File: config.mk
export PLATFORM = ihp-sg13g2
export DESIGN_NAME = playseq_detector_jogada
export DESIGN_NICKNAME = d
export VERILOG_FILES = /design/src/rtl/playseq_detector_jogada.sv
export SDC_FILE = /design/constraint.sdc
export NUM_CORES = 1
export LEC_CHECK = 0
export BUFFER_PORTS_ARGS = -buffer_cell sg13g2_buf_2
export CAP_MARGIN = 20
export CORE_AREA = 24 24 87 90
export CTS_CLUSTER_SIZE = 7
export DETAILED_ROUTE_END_ITERATION = 12
export DIE_AREA = 0 0 111 114
export HOLD_SLACK_MARGIN = 0.02
export PLACE_DENSITY_LB_ADDON = 0.15
export SYNTH_ARGS = -nofsm -noshare
export SYNTH_HDL_FRONTEND = slang
export SYNTH_SLANG_ARGS = --single-unit
export TNS_END_PERCENT = 5
File: constraint.sdc
create_clock -name clock -period 1.1 [get_ports clock]
set_input_delay 0.11 -clock clock [delete_from_list [all_inputs] [get_ports clock]]
set_output_delay 0.11 -clock clock [all_outputs]
set_load 0.05 [all_outputs]
File: src/rtl/playseq_detector_jogada.sv
// playseq_detector_jogada: button synchroniser, debounce filter and one-hot press detector.
// Build option: define PLAYSEQ_DEBOUNCE_EN to include the FILTRA/SOLTA debounce states.
module playseq_detector_jogada #(
    parameter int N_BOTOES        = 4,
    parameter int DEBOUNCE_CICLOS = 4
) (
    input  logic                clock,
    input  logic                reset,
    input  logic [N_BOTOES-1:0] botoes,
    input  logic                habilita,
    output logic                tem_jogada,
    output logic [N_BOTOES-1:0] jogada,
    output logic                invalida,
    output logic [2:0]          db_estado
);

    localparam logic [2:0] OCIOSO = 3'd0;
    localparam logic [2:0] PULSO  = 3'd2;
    localparam logic [2:0] SEGURA = 3'd3;
`ifdef PLAYSEQ_DEBOUNCE_EN
    localparam logic [2:0] FILTRA = 3'd1;
    localparam logic [2:0] SOLTA  = 3'd4;
`endif

    logic [N_BOTOES-1:0] s1_q;
    logic [N_BOTOES-1:0] s2_q;
    logic [N_BOTOES-1:0] amostra_q;
    logic [N_BOTOES-1:0] amostra_d;
    logic [N_BOTOES-1:0] jogada_q;
    logic [N_BOTOES-1:0] jogada_d;
    logic [2:0]          estado_q;
    logic [2:0]          estado_d;
    logic                tem_jogada_q;
    logic                tem_jogada_d;
    logic                invalida_q;
    logic                invalida_d;
    logic                s2_ativo;
    logic                s2_um_quente;

    assign s2_ativo     = |s2_q;
    assign s2_um_quente = s2_ativo
                       && ((s2_q & (s2_q - N_BOTOES'(1))) == '0);

`ifdef PLAYSEQ_DEBOUNCE_EN
    localparam logic [7:0] CONTA_FIM = 8'(DEBOUNCE_CICLOS - 1);

    logic [7:0] conta_q;
    logic [7:0] conta_d;
    logic       conta_fim;

    assign conta_fim = (conta_q == CONTA_FIM);
`else
    logic [7:0] unused_debounce;

    assign unused_debounce = 8'(DEBOUNCE_CICLOS);
`endif

    always_comb begin
        estado_d     = estado_q;
        amostra_d    = amostra_q;
        jogada_d     = jogada_q;
        tem_jogada_d = 1'b0;
        invalida_d   = 1'b0;
`ifdef PLAYSEQ_DEBOUNCE_EN
        conta_d      = conta_q;

        case (estado_q)
            OCIOSO: begin
                if (s2_ativo) begin
                    if (habilita) begin
                        amostra_d = s2_q;
                        conta_d   = 8'd0;
                        estado_d  = FILTRA;
                    end else begin
                        estado_d  = SEGURA;
                    end
                end
            end
            FILTRA: begin
                if (!habilita) begin
                    estado_d = SEGURA;
                end else if (!s2_ativo) begin
                    estado_d = OCIOSO;
                end else if (s2_q != amostra_q) begin
                    // a pattern change restarts the stability window
                    amostra_d = s2_q;
                    conta_d   = 8'd0;
                end else if (conta_fim) begin
                    if (s2_um_quente) begin
                        estado_d   = PULSO;
                    end else begin
                        invalida_d = 1'b1;
                        estado_d   = SEGURA;
                    end
                end else begin
                    conta_d = conta_q + 8'd1;
                end
            end
            PULSO: begin
                estado_d = SEGURA;
            end
            SEGURA: begin
                if (!s2_ativo) begin
                    conta_d  = 8'd0;
                    estado_d = SOLTA;
                end
            end
            SOLTA: begin
                if (s2_ativo) begin
                    estado_d = SEGURA;
                end else if (conta_fim) begin
                    estado_d = OCIOSO;
                end else begin
                    conta_d = conta_q + 8'd1;
                end
            end
            default: begin
                estado_d = OCIOSO;
            end
        endcase
`else
        case (estado_q)
            OCIOSO: begin
                if (s2_ativo) begin
                    if (!habilita) begin
                        estado_d   = SEGURA;
                    end else if (s2_um_quente) begin
                        amostra_d  = s2_q;
                        estado_d   = PULSO;
                    end else begin
                        invalida_d = 1'b1;
                        estado_d   = SEGURA;
                    end
                end
            end
            PULSO: begin
                estado_d = SEGURA;
            end
            SEGURA: begin
                if (!s2_ativo) begin
                    estado_d = OCIOSO;
                end
            end
            default: begin
                estado_d = OCIOSO;
            end
        endcase
`endif

        // outputs are registered alongside the state they belong to
        if (estado_d == PULSO) begin
            tem_jogada_d = 1'b1;
            jogada_d     = amostra_d;
        end
    end

    always_ff @(posedge clock) begin
        if (reset) begin
            s1_q         <= '0;
            s2_q         <= '0;
            amostra_q    <= '0;
            jogada_q     <= '0;
            estado_q     <= OCIOSO;
            tem_jogada_q <= 1'b0;
            invalida_q   <= 1'b0;
        end else begin
            s1_q         <= botoes;
            s2_q         <= s1_q;
            amostra_q    <= amostra_d;
            jogada_q     <= jogada_d;
            estado_q     <= estado_d;
            tem_jogada_q <= tem_jogada_d;
            invalida_q   <= invalida_d;
        end
    end

`ifdef PLAYSEQ_DEBOUNCE_EN
    always_ff @(posedge clock) begin
        if (reset) begin
            conta_q <= 8'd0;
        end else begin
            conta_q <= conta_d;
        end
    end
`endif

    assign tem_jogada = tem_jogada_q;
    assign jogada     = jogada_q;
    assign invalida   = invalida_q;
    assign db_estado  = estado_q;

endmodule

==> results of run 1 <==
==> worst max path at each step <==
stage | from | endpoint | cells past startpoint
2_1_floorplan | db_estado[1] | invalida | 4
3_3_place_gp | db_estado[0] | invalida | 4
3_5_place_dp | db_estado[1] | invalida | 4
4_1_cts | db_estado[0] | invalida | 4
5_1_grt | db_estado[0] | invalida | 4
6_report | db_estado[0] | invalida | 4
==> synth_stat cells, drive strengths merged <==
library cell	n
o21ai	5
a21oi	1
tielo	1
buf	3
nand2	3
nor2	7
nor2b	13
tiehi	1
and2	3
and4	4
dfrbpq	16
inv	1
a221oi	4
a21o	1
or4	1
nor3	8
==> critical path: cells and delay by family (launching register included) <==
kind             cells  cell delay, ns
DFF                  1            0.22
and+or+nand+nor      4            0.61
==> power groups by stage <==
stage               combinational (mW)  sequential [mW]  clock [mW]
floorplan                       0.0782            0.882           0
global placement                 0.150            0.851           0
detailed placement               0.149            0.852           0
CTS                              0.150            0.840       0.228
global route                     0.164            0.842       0.259
finish                           0.149            0.841       0.213
==> sequential cells by signal, indices dropped and copies added, names as in the netlist <==
name / cells
invalida: 1
jogada: 4
s2_q: 4
s1_q: 4
tem_jogada: 1
db_estado: 2
==> cell type report <==
| type | instances | area, sq um |
|---|---|---|
| clock buffers | 5 | 45.4 |
| fillers | 233 | 2190 |
| inverters | 1 | 5.44 |
| multi-input cells | 50 | 512 |
| flip-flops and latches | 16 | 784 |
| tie cells | 17 | 123 |
| repair buffers | 16 | 142 |
==> stage by stage <==
| step | cell area [sq um] | util [%] | power (mW) | hold WS (ns) |
|---|---|---|---|---|
| after CTS | 1610 | 42.4 | 1.22 | 0.0631 |
| after floorplan | 1450 | - | 0.960 | 0.200 |
| final | 1610 | 42.4 | 1.20 | 0.0756 |
| after global routing | 1610 | 42.4 | 1.27 | 0.0463 |
| after global placement | 1570 | 41.2 | 1.00 | 0.248 |
| after detailed placement | 1570 | 41.2 | 1.00 | 0.249 |
==> layer usage <==
metal | global-route usage [%] | up-vias | wire (microns)
Metal1 | - | 312 | -
Metal5 | 0 | - | 0
Metal3 | 4.18 | 10 | 889
Metal2 | 6.09 | 247 | 1010
Metal4 | 0 | 0 | 62
==> cells in the final DEF, fill, tap and decap left out <==
master / n
a21o_1: 1
a21oi_1: 1
a221oi_1: 4
and2_1: 3
and4_1: 3
and4_2: 1
buf_1: 2
buf_2: 19
dfrbpq_1: 16
inv_1: 1
nand2_1: 3
nor2_1: 5
nor2_2: 2
nor2b_1: 9
nor2b_2: 4
nor3_1: 8
o21ai_1: 5
or4_1: 1
tiehi: 16
tielo: 1
==> kinds of logic (layout without fill, tap and decap cells) <==
| family | Yosys count | count (layout) | synth area share [%] |
|---|---|---|---|
| AOI/OAI and AO/OA | 11 | 11 | 9.36 |
| buffers and inverters | 4 | 22 | 2.04 |
| DFF | 16 | 16 | 58.6 |
| other | 2 | 17 | 1.09 |
| and+or+nand+nor | 39 | 39 | 28.9 |
==> flow_summary.toml, run 1 <==
[logic_synthesis]
synth_area_sq_um = 1340
yosysUniqueCellTypes = 19
yosysTopAreaCellShare_pct = 58.6
synth_top_area_cell = "dfrbpq_1"
synth_area_per_cell_sq_um = 18.6
synth_area_leaders = "dfrbpq_1, nor2b_1, nor3_1"
netlist_instances = 72
seq_area_frac_synth_pct = 58.6
synth-seq-cells = 16
ys.warnings.count = 1

[hold_path]
whs_endpoint = "s1_q[2]"
holdCritStartpoint = "botoes[2]"
holdPathStages = 2
hold_class = "in -> reg"

[worst_setup_path]
max_stage_delay_ns = 0.22
crit_chain = "nor2_1 -> nand2_1 -> nor3_1 -> and2_1"
arrival_ns = 1.01
reg2reg_to = "invalida"
crit_slowest_cell = "dfrbpq_1"
start_kind = "register"
endpoint_kind = "register"
worstReg2RegStart = "db_estado[0]"
worstPathRequired_ns = 1.17
r2r_setup_slack_ns = 0.16
rr_worst_depth = 4
worst-path-max-fanout = 6
worstSetupPathType = "reg -> reg"

[power]
seqPwrFrac_pct = 69.9
pwr-share-comb_pct = 12.4
ir_worst_vdd_mv = 2.96
netSwitchingFraction_pct = 19.6
p_int_mw = 0.966
p_clk_share_pct = 17.7
p_leak_nw = 143
switchingPower_mw = 0.236
pwr_density_cell_nw_per_um2 = 746

[cts]
tritoncts = "built"
cts.repair.resized = 0
cts.sinks = 16
clk_latency_ns = 0.18
clockBufferDepth = 2
cts.clk_slew.worst_paths_ns = 0.05
root_buffer = "buf_2"
cts_made_buffers = 5
htreeDepth = 2
postCtsSetupBuffers = 0
cts_hold_buf = 0

[die]
n_tap_cell = 0
chipWidth_microns = 111
fp.coreArea_sq_um = 3800
rows = 16
dieArea_sq_um = 12700
die_h_microns = 114
io_pins = 16
initial_core_util_pct = 35.2

[sta]
fin_crit_sh_pct = 85.6
hold_violations = 0
relSlewSlack_pct = 90.9
final-setup-viol-count = 0
worst_pin_slew_ns = 0.229
period_minus_slack_ns = 0.942
max_freq_mhz = 1060
maxSlewViolCount = 0
grt_setup_unrepaired = "false"
drv_fanout = 0
setup_slack_ns = 0.158
finClkSkew_ns = 0.00231
setup_tns_ns = 0

[final_layout]
post_route_cells_drive_above_1_share_pct = 24.8
area_growth_pct = 20.5
diodes = 0
layout.nets = 114
final_cells = 105

[placement]
port_buffers = 14
gp_congestion = 0.478
dp_cells = 100
dp_hpwl_microns = 1500
place_ws_ns = 0.188

[global_route]
antenna_found_initial = 0
grt_max_degree = 9
grt.total_usage_pct = 2.51
grt_overflow = 0
grt_pass1_vias = 554
grt_pass1_wl_microns = 3200

[status]
outcome = "completed"

[run]
cap_violations = 0

[drt]
avgRoutedWirePerCell_microns = 18.7
initialDrtViolationCount = 39
route.antenna.remaining_nets = 0
vias = 569
firstDrtPassIters = 4
viasPerCell = 5.42
drc = 0
wl_microns = 1960
No activity file was read; power rests on OpenSTA's default activity.
==> run 2, diff against run 1 <==
Settings changed: CTS_BUF_LIST from default to sg13g2_buf_8.
==> flow_summary.toml, run 2 (synthesis gave the netlist of run 1 again) <==
[final_layout]
post_route_cells_drive_above_1_share_pct = 24.8
diodes = 0
fillers = 226
postLayoutCellArea_sq_um = 1680
final_cell_mix = "dfrbpq_1, tiehi, buf_2, nor2b_1, nor3_1"
layout.nets = 114
area_growth_pct = 25.9
final_cells = 105

[hold_path]
whs_endpoint = "s1_q[2]"
holdPathStages = 2
holdCritStartpoint = "botoes[2]"
hold_class = "in -> reg"

[die]
die_h_microns = 114
initial_core_util_pct = 35.2
n_tap_cell = 0
chipWidth_microns = 111
io_pins = 16
dieArea_sq_um = 12700
fp.coreArea_sq_um = 3800
rows = 16

[sta]
hold_violations = 0
period_minus_slack_ns = 0.918
finClkSkew_ns = 0.00112
setup_tns_ns = 0
drv_fanout = 0
fin_crit_sh_pct = 83.5
maxSlewViolCount = 0
relSlewSlack_pct = 90.9
max_freq_mhz = 1090
final-setup-viol-count = 0
worst_pin_slew_ns = 0.229
grt_setup_unrepaired = "false"

[worst_setup_path]
r2r_setup_slack_ns = 0.18
crit_chain = "nor2_1 -> nand2_1 -> nor3_1 -> and2_1"
worstReg2RegStart = "db_estado[1]"
arrival_ns = 0.94
crit_slowest_cell = "dfrbpq_1"
max_stage_delay_ns = 0.21
crit_buf_inv = 0
worstSetupPathType = "reg -> reg"
rr_worst_depth = 4
worstPathRequired_ns = 1.12
reg2reg_to = "invalida"
crit_start = "db_estado[1]"
critPathTopFamily = "simple AND/OR/NAND/NOR gates"
worst-path-max-fanout = 6
start_kind = "register"
endpoint_kind = "register"

[global_route]
grt.total_usage_pct = 2.47
antenna_found_initial = 0
grt_pass1_wl_microns = 3170
grt_overflow = 0
grt_max_degree = 9
grt_pass1_vias = 554

[placement]
port_buffers = 14
gp_congestion = 0.478
place_area_sq_um = 1570
dp_cells = 100
dp_hpwl_microns = 1500

[drt]
vias = 559
route.antenna.remaining_nets = 0
drc = 0
firstDrtPassIters = 4
initialDrtViolationCount = 20
wl_microns = 1950
viasPerCell = 5.32
avgRoutedWirePerCell_microns = 18.5

[run]
cap_violations = 0

[cts]
htreeDepth = 2
root_buffer = "buf_8"
clockBufferDepth = 2
cts.clk_slew.worst_paths_ns = 0.02
clk_latency_ns = 0.14
cts_hold_buf = 0
postCtsSetupBuffers = 0
cts_made_buffers = 5
tritoncts = "built"
cts.sinks = 16
cts.repair.resized = 0

[power]
power_mw = 1.48
ir_worst_vdd_mv = 2.37
p_leak_nw = 141
pwr_density_cell_nw_per_um2 = 880

[status]
outcome = "completed"
## run 2: worst max-delay path by stage
stage,slack (ns),end,cells after the start
4_1_cts,0.18,invalida,4
3_5_place_dp,0.19,invalida,4
5_1_grt,0.10,invalida,4
6_report,0.18,invalida,4
3_3_place_gp,0.18,invalida,4
2_1_floorplan,0.16,invalida,4
## run 2: power by group
part / internal (mW) / switching (mW)
registers: 0.829 / 0.0164
clock network: 0.333 / 0.154
logic: 0.0524 / 0.0960
total: 1.22 / 0.266
## run 2: layout make-up
cell class / instances / area, sq um / share of cell area [%]
Clock buffer: 5 / 118 / 7.00
Inverter: 1 / 5.44 / 0.323
Multi-Input combinational cell: 50 / 512 / 30.4
Sequential cell: 16 / 784 / 46.6
Tie cell: 17 / 123 / 7.33
Timing Repair Buffer: 16 / 142 / 8.41
## run 2: metrics by stage
stage,utilization [%],hold WS [ns],worst slack (ns)
6_report,44.3,0.123,0.182
5_1_grt,44.3,0.119,0.104
4_1_cts,44.3,0.118,0.178
3_5_place_dp,41.2,0.249,0.188
3_3_place_gp,41.2,0.248,0.176
2_1_floorplan,-,0.200,0.158
## run 2: layer usage
layer   global-route usage, %  up-vias  routed length [microns]
Metal5                      0        -                        0
Metal4                      0        0                       35
Metal3                   4.18        7                      900
Metal2                   5.94      236                     1010
Metal1                      -      316                        -
==> run 3, diff against run 2 <==
Clock period 1.1 ns to 0.9 ns, I/O delays scaled along.
==> flow_summary.toml, run 3 (synthesis gave the netlist of run 1 again) <==
[drt]
metal2_length_microns = 1210
routed-wl-metal4_microns = 10
route.antenna.remaining_nets = 0
avgRoutedWirePerCell_microns = 18.3
viasPerCell = 4.98
initialDrtViolationCount = 72
wl_metal3_microns = 864
firstDrtPassIters = 4
wl_microns = 2080
vias = 568
drc = 0

[status]
outcome = "completed"

[worst_setup_path]
arrival_ns = 0.89
worst-path-max-fanout = 5
endpoint_kind = "register"
r2r_setup_slack_ns = 0.03
worstReg2RegStart = "s2_q[0]"
worstSetupPathType = "reg -> reg"
worstPathRequired_ns = 0.92
start_kind = "register"
crit_start = "s2_q[0]"

[global_route]
metal4_usage_pct = 0
grt_pass1_vias = 571
grt.total_usage_pct = 2.60
grt_busiest_layer = "Metal2"
grt_pass1_wl_microns = 3410
antenna_found_initial = 0
use_metal2_pct = 6.63
grt_max_degree = 9
grt_overflow = 0
use_metal3_pct = 4.12

[cts]
cts.clk_slew.worst_paths_ns = 0.02
cts_made_buffers = 5
cts_hold_buf = 0
root_buffer = "buf_8"
clk_latency_ns = 0.14
tritoncts = "built"
cts.sinks = 16
htreeDepth = 2
clockBufferDepth = 2

[placement]
port_buffers = 14
dp_cells = 103
dp_hpwl_microns = 1600
gp_congestion = 0.478

[die]
chipWidth_microns = 111
io_pins = 16
rows = 16
n_tap_cell = 0
dieArea_sq_um = 12700
initial_core_util_pct = 35.2
die_h_microns = 114
fp.coreArea_sq_um = 3800

[sta]
worst_pin_slew_ns = 0.222
finClkSkew_ns = 0.00161
drv_fanout = 0
period_minus_slack_ns = 0.873
final-setup-viol-count = 0
grt_setup_unrepaired = "true"
max_freq_mhz = 1150
fin_hold_ws_ns = 0.103
hold_violations = 0
maxSlewViolCount = 0
fin_crit_sh_pct = 97.0
relSlewSlack_pct = 91.1

[power]
ir_worst_vdd_mv = 6.72
power_mw = 1.84
pwr_density_cell_nw_per_um2 = 1050
p_leak_nw = 137

[final_layout]
final_common_cell = "tiehi"
final_cells = 114
final_cell_mix = "tiehi, buf_2, dfrbpq_1, nor2b_1"
area_growth_pct = 31.3
diodes = 0
post_route_cells_drive_above_1_share_pct = 28.1
layout.nets = 121

[hold_path]
holdCritStartpoint = "botoes[2]"
hold_class = "in -> reg"

[run]
cap_violations = 0
## run 3: cell types whose count changed in the layout (fill, tap and decap cells not counted), sizes merged
| cell | before | now |
|---|---|---|
| buf | 21 | 28 |
| inv | 1 | 3 |
## run 3: critical path, stage by stage, from the launching register on
cell	delay, ns
dfrbpq_2	0.20
nor2b_2	0.10
o21ai_1	0.20
and2_1	0.16
a21o_1	0.11
## run 3: what timing repair did
| item | CTS | global route |
|---|---|---|
| endpoints found under the hold margin | 0 | 0 |
| gates resized for setup | 0 | 3 |
| pin swaps | 1 | 8 |
| setup buffers | 1 | 3 |
| gates cloned | 0 | 0 |
| setup endpoints to repair | 1 | 7 |
## run 3: final timing paths
kind | endpoint | cells past startpoint
max reg2reg | db_estado[0] | 4
min reg2reg | s2_q[0] | 1
max | db_estado[0] | 4
min | s1_q[2] | 2
## run 3: per-stage QoR
step / setup slack [ns] / util, % / setup TNS, ns / instance area, sq um
after floorplan: 0.0410 / - / 0 / 1450
after global placement: 0.0179 / 41.8 / 0 / 1590
after detailed placement: 0.00584 / 41.8 / 0 / 1590
after CTS: 0.00692 / 45.5 / 0 / 1730
after global routing: -0.0337 / 46.2 / -0.178 / 1760
final: 0.0270 / 46.2 / 0 / 1760
## run 3: cell type report
cell class                 instances  area [sq um]
sequential                        16           793
fill                             223          2050
clock inverter                     2          10.9
clock buffer                       5           118
multi-input combinational         50           512
inverter                           1          5.44
tie                               17           123
timing repair buffer              23           194
## run 3: layer usage
layer,part of all wire (%),vias to the layer above
Metal5,0,-
Metal2,58,230
Metal3,42,4
Metal1,-,334
Metal4,0.48,0
## run 3: power breakdown
part           internal [mW]  switching (mW)
clock network          0.414           0.196
registers               1.02          0.0192
logic                 0.0726           0.123
